--- config.mk ---
export PLATFORM = asap7
export DESIGN_NAME = rv_skid_ready_flat
export DESIGN_NICKNAME = d
export VERILOG_FILES = /design/src/rtl/rv_skid_ready_if.sv /design/src/rtl/rv_skid_ready.sv /design/src/flat_wrapper.sv
export SDC_FILE = /design/constraint.sdc
export NUM_CORES = 1
export LEC_CHECK = 0
export ABC_AREA = 0
export BUFFER_PORTS_ARGS = -buffer_cell BUFx2_ASAP7_75t_R
export CAP_MARGIN = 20
export CORE_MARGIN = 1.5
export CORE_UTILIZATION = 45
export CORNER = TC
export DETAILED_ROUTE_END_ITERATION = 7
export GPL_ROUTABILITY_DRIVEN = 0
export HOLD_SLACK_MARGIN = 12.0
export PLACE_DENSITY_LB_ADDON = 0.12
export SLEW_MARGIN = 20
export SYNTH_ARGS = -nofsm -noshare
export SYNTH_HDL_FRONTEND = slang
export SYNTH_SLANG_ARGS = --single-unit
--- constraint.sdc ---
# times in ps, capacitances in fF
create_clock -name clk -period 366 [get_ports clk]
set_input_delay 18.3 -clock clk [delete_from_list [all_inputs] [get_ports clk]]
set_output_delay 18.3 -clock clk [all_outputs]
set_load 1 [all_outputs]
--- src/rtl/rv_skid_ready_if.sv ---
// rv_if: ready/valid handshake bundle with payload, plus views for slice ports
interface rv_if #(
    parameter int DATA_W = 8
);
    logic              valid;
    logic              ready;
    logic [DATA_W-1:0] data;

    modport ingress   (input valid, input data, output ready);
    modport egress_rv (output valid, input ready);
endinterface

--- src/rtl/rv_skid_ready.sv ---
// rv_skid_ready: ready-path register slice with a two-entry skid store
module rv_skid_ready #(
    parameter int DATA_W = 8
) (
    input  logic              clk,
    input  logic              rst,
    rv_if.ingress             rv_i,
    rv_if.egress_rv           rv_e,
    output logic [DATA_W-1:0] data_o,
    output logic [1:0]        occ
);
    typedef enum logic [1:0] {
        EMPTY = 2'b00,
        ONE   = 2'b10,
        FULL  = 2'b11
    } state_t;

    state_t            state, state_n;
    logic [DATA_W-1:0] main_q, main_n, skid_q, skid_n;
    logic              ready_q;
    logic              in_fire, out_fire;

    assign in_fire  = rv_i.valid & ready_q;
    assign out_fire = (state != EMPTY) & rv_e.ready;

    assign rv_i.ready = ready_q;
    assign rv_e.valid = (state != EMPTY);
    assign data_o     = main_q;
    assign occ        = (state == FULL) ? 2'd2 : (state == ONE) ? 2'd1 : 2'd0;

    // next occupancy and word movement; the skid word always refills main first
    always_comb begin
        state_n = state;
        main_n  = main_q;
        skid_n  = skid_q;
        case (state)
            EMPTY: begin
                if (in_fire) begin
                    state_n = ONE;
                    main_n  = rv_i.data;
                end
            end
            ONE: begin
                if (in_fire && out_fire) begin
                    main_n = rv_i.data;
                end else if (in_fire) begin
                    state_n = FULL;
                    skid_n  = rv_i.data;
                end else if (out_fire) begin
                    state_n = EMPTY;
                end
            end
            FULL: begin
                if (out_fire) begin
                    state_n = ONE;
                    main_n  = skid_q;
                    skid_n  = '0;
                end
            end
            default: state_n = EMPTY;
        endcase
    end

    // state, payload and registered ingress ready (no path from rv_e.ready)
    always_ff @(posedge clk or posedge rst) begin
        if (rst) begin
            state   <= EMPTY;
            main_q  <= '0;
            skid_q  <= '0;
            ready_q <= 1'b0;
        end else begin
            state   <= state_n;
            main_q  <= main_n;
            skid_q  <= skid_n;
            ready_q <= (state_n != FULL);
        end
    end
endmodule

--- src/flat_wrapper.sv ---
// flat-port wrapper written by rule: the top's interface ports become plain ports
module rv_skid_ready_flat 
#(
    parameter int DATA_W = 8
)
  (clk, rst, data_o, occ, rv_i_valid, rv_i_data, rv_i_ready, rv_e_valid, rv_e_ready);
  rv_if #(.DATA_W(DATA_W)) rv_i_i ();
  rv_if #(.DATA_W(DATA_W)) rv_e_i ();
  input  logic clk;
  input  logic rst;
  output logic [DATA_W-1:0] data_o;
  output logic [1:0] occ;
  input wire logic [$bits(rv_i_i.valid)-1:0] rv_i_valid;
  input wire logic [$bits(rv_i_i.data)-1:0] rv_i_data;
  output wire logic [$bits(rv_i_i.ready)-1:0] rv_i_ready;
  output wire logic [$bits(rv_e_i.valid)-1:0] rv_e_valid;
  input wire logic [$bits(rv_e_i.ready)-1:0] rv_e_ready;
  assign rv_i_i.valid = rv_i_valid;
  assign rv_i_i.data = rv_i_data;
  assign rv_i_ready = rv_i_i.ready;
  assign rv_e_valid = rv_e_i.valid;
  assign rv_e_i.ready = rv_e_ready;
  rv_skid_ready #(.DATA_W(DATA_W)) u_core (.clk(clk), .rst(rst), .rv_i(rv_i_i), .rv_e(rv_e_i), .data_o(data_o), .occ(occ));
endmodule
; Word-level counts from Yosys, hierarchy flattened
; Index checks and enable logic that the tools add are counted.
[classes]
eq_ne = 8
n_mux = 15
bitwise_logic = 2
n_reduce_logical = 7
[op_table]
columns = operator, count
row1 = $mux W8, 5
row2 = $pmux W8 S3, 1
row3 = $pmux W8 S2, 1
row4 = $mux W2, 6
row5 = $reduce_and A4 Y1, 2
row6 = $ne A2 B1 Y1 const B, 3
row7 = $ne A2 B2 Y1 const B, 3
row8 = $pmux W2 S3, 1
row9 = $eq A2 B2 Y1 const B, 2
row10 = $reduce_bool A2 Y1, 2
row11 = $reduce_bool A3 Y1, 1
row12 = $and A1 B1 Y1, 2
row13 = $logic_not A2 Y1, 1
row14 = $logic_and A1 B1 Y1, 1
row15 = $mux W1, 1
[word_totals]
reg_bits = 19
inputBits = 12
word_cells = 36

; Depth between registers and ports, before layout
; Gate-level depths: netlist (run 1).
[logic_depth]
ltp_word = 7
depth_mapped = 6
depth_no_buf = 4

; Least setup slack after synthesis (run 1)
; No wires, ideal clock.
[synth_path]
path_type = flip-flop to flip-flop
start = register u_core.state[1]
end = register u_core.main_q[4] (netlist: u_core.data_o[4])
t_arrival_ps = 182.6
t_required_ps = 339.1
path_slack_ps = 156.4
stages_incl_launch_ff = 7
n_path_buf = 2
path_cell_list = DFFASRHQNx1 -> BUFx6f -> NOR2x2 -> AO21x1 -> BUFx6f -> OR4x1 -> OAI21x1
[synth_via]
elab_chain_len = 5
[synth_lines]
columns = item, line_no
row1 = "start, declared", rv_skid_ready.sv:18  ; state_t state, state_n;
row2 = "start signal, assigned", rv_skid_ready.sv:72  ; state <= state_n;
row3 = $reduce_bool A2 Y1, rv_skid_ready.sv:24  ; assign out_fire = (state != EMPTY) & rv_e.ready;
row4 = $and A1 B1 Y1, rv_skid_ready.sv:24
row5 = $logic_and A1 B1 Y1, rv_skid_ready.sv:44  ; if (in_fire && out_fire) begin
row6 = $ne A2 B2 Y1 (no line), n/a
row7 = $reduce_and A4 Y1 (no line), n/a
row8 = "end signal, assigned", rv_skid_ready.sv:73  ; main_q <= main_n;
row9 = "end, declared", rv_skid_ready.sv:19  ; logic [DATA_W-1:0] main_q, main_n, skid_q, skid_n;
; Several ways; a longest one is shown, not always the timed one.
; A chain may end at the register's enable or synchronous reset.

; Worst setup path in the final report (run 1)
[layout_path]
start = register u_core.state[0]
end = register u_core.main_q[4] (netlist: u_core.data_o[4])
; The elaborated chain is that of the path after synthesis.

==> impl_metrics.yaml, run 1 <==
worst_setup_path:
  path_class: "register to register"
  endpoint_kind: "register"
  worstPathArrival_ps: 284
  worstPathRequired_ps: 394
  start_kind: "register"
  path_max_fanout: 17
clock_network:
  cts_buffers: 3
  cts_tree: "done"
  clock_latency_ps: 46
  clk_path_buf_depth: 2
  clkSinkCount: 19
  clockRootBuffer: "BUFx2"
  clk_pin_slew_worst_paths_ps: 32
  h-tree-depth: 1
final_layout:
  n_antenna_cell: 0
  final_common_cell: "BUFx2"
  fillers: 166
  fin_cells: 201
  most-common-layout-cells: "46 x BUFx2, 20 x INVx1, 19 x DFFASRHQNx1, 19 x TIEHIx1"
  finalNetCount: 174
  areaGrowthSynthToFinish_pct: 31.8
  drive_above_1_share_pct: 45.3
sta:
  maxSlewHeadroom_pct: 50.0
  setup_viol: 0
  fin_worst_skew_ps: 4.47
  min_period_ps: 256
  fmax_mhz: 3900
  hold_viol: 0
  timing.final.crit_share_pct: 70.0
  worstMarginPinSlew_ps: 160
  maxSlewViolCount: 0
  fin_setup_tns_ps: 0
  rsz0062_at_grt: "no"
place:
  port_buffers: 23
  place_inst: 177
  dpl.hpwl_um: 207
synthesis:
  yosysTopAreaCellShare_pct: 48.5
  netlist-cell-type-count: 21
  ys_ff_latch: 19
  syn_area_sq_um: 14.9
  synth_seq_area_share_pct: 48.5
  synthCells: 101
  ys_top_cells_by_area: "DFFASRHQNx1 48%, AO22x2 7.9%, INVx1 5.9%"
  synth_top_area_cell: "DFFASRHQNx1"
  avgSynthCellArea_sq_um: 0.147
  yosysWarnings: 1
global_routing:
  grt.total_usage_pct: 4.48
  grt_pass1_wl_um: 446
  overflow: 0
  grt_max_degree: 20
  grt_pass1_vias: 1019
pwr:
  power_w: 0.000207
  p_per_area_mw_per_mm2: 10600
  p_leak_nw: 12.2
  vdd_drop_max_mv: 4.99
floorplanning:
  core-area_sq_um: 30.9
  die_w_um: 8.75
  die_height_um: 8.75
  die-area_sq_um: 76.5
  initial_utilization_pct: 48.1
  fp-row-count: 20
  io_pins: 24
routing:
  first_pass_iters: 2
  dr_wl_m4_um: 24
  drc: 0
  wl_per_cell_um: 1.35
  ant_nets: 0
  drtIter0Drc: 18
  num_vias: 1026
  wl_m2_um: 107
  drt_wl_total_um: 272
  via_per_inst: 5.10
  wl_m3_um: 125
run_status:
  status: "completed"
hold_path:
  hold_path_class: "primary input to register"
flow_run:
  max_cap_violations: 0
-- power breakdown --
part	switching [W]	total, W	internal [W]
clock network	0.0000191	0.0000390	0.0000199
logic	0.0000350	0.0000747	0.0000397
registers	0.0000128	0.0000931	0.0000802
-- worst paths after layout --
kind,start,endpoint,slack (ps),depth (start not counted)
worst min register to register,u_core.data_o[4],u_core.data_o[4],57,1
worst min-delay path,rv_e_ready,u_core.state[0],16,4
max in group asynchronous,rst,u_core.skid_q[6],313,3
min in group asynchronous,rst,u_core.data_o[7],23,3
worst max-delay path,u_core.state[0],u_core.data_o[4],110,4
worst max register to register,u_core.state[0],u_core.data_o[4],110,4
-- timing repair --
item	4_1_cts	5_1_grt
hold buffers	20	0
gates resized for setup	0	0
hold endpoints to repair	37	0
setup buffers	0	0
-- synth_stat cells --
| library cell | n |
|---|---|
| BUFx3 | 1 |
| OAI21x1 | 1 |
| AO21x2 | 1 |
| OR4x1 | 2 |
| AO21x1 | 8 |
| INVx2 | 2 |
| NAND2x1 | 3 |
| BUFx12f | 1 |
| OA21x2 | 8 |
| AO32x1 | 1 |
| AND2x2 | 2 |
| INVx1 | 20 |
| NOR2x1 | 8 |
| OR3x2 | 1 |
| BUFx6f | 3 |
| DFFASRHQNx1 | 19 |
| NOR2x2 | 3 |
| TIEHIx1 | 1 |
| AND4x2 | 1 |
| AOI21x1 | 7 |
| AO22x2 | 8 |
-- state kept, by name (all words and copies together), names as in the netlist --
register           count
u_core.data_o          8
u_core.skid_q          8
u_core.state           2
u_core.rv_i.ready      1
-- stage by stage --
stage / cell area, sq um / setup slack (ps) / util (%) / hold WS (ps)
finish: 19.6 / 110 / 63.3 / 16.3
global route: 19.6 / 98.9 / 63.3 / 15.5
CTS: 19.6 / 110 / 63.3 / 14.2
detailed placement: 17.7 / 110 / 57.3 / 46.5
global placement: 17.7 / 112 / 57.3 / 46.5
floorplan: 15.6 / 156 / - / 26.7
-- critical path, cell delays in order, from the launching register on --
cell and delay (ps):
DFFASRHQNx1 96, NOR2x2 56, AND2x2 36, OR4x1 40, OAI21x1 10
-- routing by layer --
metal | vias up | track usage, % | part of all wire, %
M3 | 48 | 8.42 | 46
M5 | 0 | 2.13 | 5.1
M7 | - | 0 | 0
M4 | 18 | 2.13 | 8.8
M6 | 0 | 0 | 0
M2 | 534 | 9.40 | 39
M1 | 426 | - | -
-- kinds of logic after synthesis --
logic type / count (synthesis) / synth area share [%]
AOI/OAI and AO/OA: 34 / 25.8
buffers and inverters: 27 / 12.0
DFF: 19 / 48.5
other: 1 / 0.294
and+or+nand+nor: 20 / 13.4
-- layout make-up --
class	count	area, sq um	area share [%]
Inverter	22	0.991	5.06
Multi-Input combinational cell	54	5.83	29.8
Tie cell	19	0.831	4.24
Clock buffer	4	0.423	2.16
Timing Repair Buffer	43	3.13	16.0
Sequential cell	19	7.20	36.8
Tap cell	40	1.17	5.96
No activity file was read; power rests on OpenSTA's default activity.
==> run 2, diff against run 1 <==
ABC_AREA = 1   (was 0)
clock period = 250 ps   (was 366 ps; I/O delays follow)
==> run 2 against run 1 <==
Net effect: via count grew 9.3%; sequential cell count is the same; count of clock-buffer cells in the layout is the same; utilization shrank 3.9 points; first-iteration DRC count shrank 61%; largest cell class is now multi-input gates; largest power group unchanged.
==> impl_metrics.yaml, run 2 <==
run_status:
  status: "completed"
worst_setup_path:
  worstPathRequired_ps: 280
  max_stage_delay_ps: 90
  reg2reg_to: "u_core.data_o[4]"
  r2r_setup_slack_ps: 13
  r2r_start: "u_core.state[0]"
  startpoint: "u_core.state[0]"
  endpoint_kind: "register"
  crit_top_cell: "NAND2x1"
  r2r_cells: 5
  start_kind: "register"
  crit_slowest_cell: "DFFASRHQNx1"
  cp_cell_sequence: "NOR2x2 -> INVx5 -> AOI21x1 -> NAND2x1 -> NAND2x1"
  worstSetupEndpoint: "u_core.data_o[4]"
  path_max_fanout: 9
  path_class: "register to register"
  worstPathArrival_ps: 267
pwr:
  internal_power_w: 0.000187
  sw_frac_of_total_pct: 40.7
  p_sw_w: 0.000128
  p_per_area_mw_per_mm2: 14800
  p_leak_nw: 12.5
  vdd_drop_max_mv: 4.73
  clock_power_share_pct: 14.2
  power_frac_seq_pct: 45.2
  p_comb_share_pct: 40.6
  power_w: 0.000315
routing:
  drt_wl_total_um: 290
  ant_nets: 0
  num_vias: 1121
  wl_per_cell_um: 1.35
  drc: 0
  wl_m3_um: 142
  first_pass_iters: 2
  via_per_inst: 5.21
  dr_wl_m4_um: 20
  drtIter0Drc: 7
  wl_m2_um: 112
clock_network:
  clk_pin_slew_worst_paths_ps: 34
  clock_latency_ps: 46
  clk_path_buf_depth: 2
  h-tree-depth: 1
  clockRootBuffer: "BUFx2"
  postCtsSetupRepairBufs: 0
  cts_buffers: 3
  cts_tree: "done"
  clkSinkCount: 19
place:
  postPlaceCellArea_sq_um: 20.3
  dpl.hpwl_um: 233
  dp_slack_ps: 14.2
  port_buffers: 23
sta:
  fin_worst_skew_ps: 3.79
  setup_slack_ps: 12.5
  timing.final.crit_share_pct: 95.0
  hold_viol: 0
  maxSlewViolCount: 0
  fmax_mhz: 4210
  rsz0062_at_grt: "no"
  maxSlewHeadroom_pct: 49.7
  fin_setup_tns_ps: 0
  setup_viol: 0
  min_period_ps: 237
  worstMarginPinSlew_ps: 161
synthesis:
  netlist-cell-type-count: 13
  yosysWarnings: 1
  avgSynthCellArea_sq_um: 0.143
  synth.most_common_cell: "OAI21x1"
  async_flop_share_pct: 100
  syn_area_sq_um: 16.5
  ys_ff_latch: 19
  yosysTopAreaCellShare_pct: 43.5
  synth_top_area_cell: "DFFASRHQNx1"
  synthTopCellsByCount: "33 x OAI21x1, 20 x INVx1, 20 x NAND2x1, 19 x DFFASRHQNx1, 9 x NAND3x1"
  synthCells: 116
  ys_top_cells_by_area: "DFFASRHQNx1 44%, OAI21x1 23%, NAND2x1 11%"
  synthFlopType: "DFFASRHQNx1"
  synth_seq_area_share_pct: 43.5
floorplanning:
  initial_utilization_pct: 46.1
  core-area_sq_um: 35.9
  io_pins: 24
  die_w_um: 9.06
  fp-row-count: 22
  die_height_um: 9.06
  die-area_sq_um: 82.2
global_routing:
  grt_pass1_vias: 1145
  overflow: 0
  grt_pass1_wl_um: 491
  grt.total_usage_pct: 4.73
  grt_max_degree: 20
final_layout:
  most-common-layout-cells: "37 x BUFx2, 33 x OAI21x1, 20 x NAND2x1, 20 x INVx1"
  drive_above_1_share_pct: 27.5
  areaGrowthSynthToFinish_pct: 29.0
  final_core_util_pct: 59.4
  final_area_sq_um: 21.3
  final_common_cell: "BUFx2"
  n_antenna_cell: 0
  finalNetCount: 184
flow_run:
  max_cap_violations: 0
hold_path:
  hold_path_class: "primary input to register"
==> run 2: changes by cell type after synthesis, sizes merged, moves of 2 or more <==
cell / previous run / this run
AND2: 2 / 0
AO21: 9 / 0
AO22: 8 / 0
AOI21: 7 / 2
NAND2: 3 / 20
NAND3: 0 / 9
NOR2: 11 / 5
OA21: 8 / 0
OAI21: 1 / 33
OR4: 2 / 0
==> run 2: how the worst min path moves through the flow <==
| stage | from | end | slack (ps) | cells past startpoint |
|---|---|---|---|---|
| after CTS | rv_i_data[6] | u_core.data_o[6] | 13 | 6 |
| final | rv_i_data[3] | u_core.data_o[3] | 14 | 6 |
| after detailed placement | rv_i_data[6] | u_core.data_o[6] | 54 | 5 |
| after floorplan | rst | u_core.data_o[0] | 29 | 1 |
| after global routing | rv_i_data[6] | u_core.data_o[6] | 13 | 6 |
| after global placement | rv_i_data[6] | u_core.data_o[6] | 54 | 5 |
==> run 2: cell families (layout without fill, tap and decap cells) <==
family / count (synthesis) / count (layout) / synth area share (%)
AO/OA/AOI/OAI: 35 / 35 / 24.7
AND/OR/NAND/NOR: 34 / 34 / 23.0
buffers and inverters: 27 / 64 / 8.55
flip-flops: 19 / 19 / 43.5
other: 1 / 19 / 0.264
==> run 2: power groups by stage <==
| stage | combinational [W] | sequential [W] | clock, W |
|---|---|---|---|
| final | 0.000128 | 0.000142 | 0.0000449 |
| after global routing | 0.000136 | 0.000144 | 0.0000480 |
| after CTS | 0.000130 | 0.000143 | 0.0000454 |
| after detailed placement | 0.000127 | 0.000146 | 0 |
| after global placement | 0.000126 | 0.000146 | 0 |
| after floorplan | 0.0000956 | 0.000143 | 0 |
==> run 2: area by class of cell <==
type                    instances  area, sq um
multi-input cells              69         7.89
inverters                      23         1.09
fillers                       200         14.6
tie cells                      19        0.831
clock buffers                   4        0.292
repair buffers                 37         2.76
well taps                      44         1.28
flip-flops and latches         19         7.20
==> run 2: repair_timing <==
| item | in CTS | in global routing |
|---|---|---|
| resized for setup | 0 | 0 |
| hold buffers | 10 | 0 |
| hold endpoints to repair | 38 | 0 |
==> run 2: metal layers <==
metal / vias up / part of all wire [%] / track usage (%)
M7: - / 0 / 0
M6: 0 / 0 / 0
M5: 0 / 4.8 / 1.98
M4: 17 / 6.9 / 1.64
M3: 44 / 49 / 9.57
M2: 606 / 39 / 9.87
M1: 454 / - / -
==> run 2: metrics by stage <==
step,instances,hold slack [ps]
2_1_floorplan,134,29.4
3_3_place_gp,201,54.0
4_1_cts,215,13.2
6_report,215,13.6
5_1_grt,215,13.1
3_5_place_dp,201,54.1
==> run 2: worst max-delay path, delay by kind of cell, from the launching register on <==
family / cells / cell delay, ps
flops: 1 / 90
compound gates: 1 / 45
buf+inv: 1 / 19
simple gates: 3 / 65
==> run 3, diff against run 2 <==
BUFFER_PORTS_ARGS = -buffer_cell BUFx4_ASAP7_75t_R   (was -buffer_cell BUFx2_ASAP7_75t_R)
==> run 3 against run 2 <==
Net effect: critical path type is now register to output pin; sequential share of layout area fell by 1.2 points; critical endpoint is now rv_e_valid; largest cell class unchanged; sequential power barely moved; fmax fell by 2.5%; critical path depth fell by 2.
==> impl_metrics.yaml, run 3 (synthesized netlist as in run 2, its figures left out) <==
floorplanning:
  core-area_sq_um: 35.9
  die_w_um: 9.06
  fp-row-count: 22
  initial_utilization_pct: 46.1
  die_height_um: 9.06
  io_pins: 24
  die-area_sq_um: 82.2
sta:
  fmax_mhz: 4110
  min_period_ps: 244
  worstMarginPinSlew_ps: 165
  setup_slack_ps: 6.41
  fin_setup_tns_ps: 0
  timing.final.crit_share_pct: 97.4
  setup_viol: 0
  fin_worst_skew_ps: 3.31
  maxSlewHeadroom_pct: 48.5
  maxSlewViolCount: 0
  hold_viol: 0
  whs_ps: 18.0
  rsz0062_at_grt: "no"
final_layout:
  fillers: 210
  fin_cells: 216
  ff_latch_area_sq_um: 7.20
  drive_above_1_share_pct: 27.9
  finalNetCount: 185
  final_common_cell: "OAI21x1"
  most-common-layout-cells: "33 x OAI21x1, 23 x BUFx4, 20 x NAND2x1, 20 x INVx1"
  multi_input_area_sq_um: 7.89
  areaGrowthSynthToFinish_pct: 33.9
  n_antenna_cell: 0
global_routing:
  grt_pass1_vias: 1098
  overflow: 0
  grt_max_degree: 20
  grt.total_usage_pct: 4.71
  grt_pass1_wl_um: 480
place:
  dp_slack_ps: 10.2
  place_inst: 201
  dpl.hpwl_um: 238
  port_buffers: 23
routing:
  drc: 0
  first_pass_iters: 2
  drt_wl_total_um: 300
  wl_m3_um: 144
  wl_m2_um: 119
  via_per_inst: 5.32
  dr_wl_m4_um: 17
  wl_per_cell_um: 1.39
  drtIter0Drc: 6
  num_vias: 1150
  ant_nets: 0
clock_network:
  ctsResizeCount: 0
  cts_buffers: 3
  clkSinkCount: 19
  clockRootBuffer: "BUFx2"
  clock_latency_ps: 46
  cts_tree: "done"
  clk_path_buf_depth: 2
  h-tree-depth: 1
  clk_pin_slew_worst_paths_ps: 33
worst_setup_path:
  path_max_fanout: 8
  reg2reg_to: "u_core.data_o[1]"
  worstPathRequired_ps: 238
  r2r_start: "u_core.state[0]"
  endpoint_kind: "output pin"
  worstPathArrival_ps: 231
  r2r_setup_slack_ps: 10
  r2r_cells: 6
  start_kind: "register"
  path_class: "register to output pin"
hold_path:
  holdPathStages: 5
  hp-start: "rv_e_ready"
  hold_path_end: "u_core.state[1]"
  hold_path_class: "primary input to register"
pwr:
  vdd_drop_max_mv: 3.86
  p_comb_share_pct: 43.2
  p_sw_w: 0.000128
  clock_power_share_pct: 13.4
  p_per_area_mw_per_mm2: 14800
  power_w: 0.000329
  sw_frac_of_total_pct: 38.9
  internal_power_w: 0.000201
  p_leak_nw: 14.0
  power_frac_seq_pct: 43.4
flow_run:
  max_cap_violations: 0
run_status:
  status: "completed"
run 3: cell type report:
cell class | count | area share [%]
sequential | 19 | 32.5
tap | 44 | 5.79
inverter | 23 | 4.93
clock buffer | 4 | 1.32
multi-input combinational | 69 | 35.6
timing repair buffer | 38 | 16.1
tie | 19 | 3.75
run 3: power groups by stage:
stage               Sequential, W  Clock (W)  Combinational, W
floorplan                0.000143          0         0.0000956
global placement         0.000146          0          0.000138
detailed placement       0.000146          0          0.000139
CTS                      0.000143  0.0000450          0.000142
global route             0.000145  0.0000477          0.000150
finish                   0.000143  0.0000442          0.000142
run 3: stage by stage:
step                cell area, sq um  utilization [%]
floorplan                       17.3                -
global placement                21.0             58.4
detailed placement              21.0             58.4
CTS                             22.0             61.3
global route                    22.2             61.7
finish                          22.2             61.7
run 3: worst max-delay path by stage:
stage | start | to | slack (ps) | cells after the start
finish | u_core.state[0] | rv_e_valid | 6 | 3
global route | u_core.state[0] | rv_e_valid | 0.8 | 3
CTS | u_core.state[0] | rv_e_valid | 7 | 3
detailed placement | u_core.state[0] | u_core.data_o[0] | 10 | 5
global placement | u_core.state[0] | u_core.data_o[7] | 13 | 5
floorplan | u_core.state[1] | u_core.data_o[2] | 32 | 5
run 3: repair_timing:
item	CTS	global route
setup endpoints to repair	0	2
hold buffers	10	0
endpoints found under the hold margin	37	0
setup buffers	0	1
run 3: critical path, stage by stage (launching register included):
cell,delay [ps]
DFFASRHQNx1,94
BUFx3,45
NAND2x1,18
BUFx4,26
run 3: layer usage:
layer / up-vias / GRT usage [%] / part of all wire (%)
M5: 0 / 2.40 / 6.0
M3: 47 / 9.05 / 48
M1: 456 / - / -
M6: 0 / 0 / 0
M4: 17 / 1.39 / 5.7
M7: - / 0 / 0
M2: 630 / 10.2 / 40
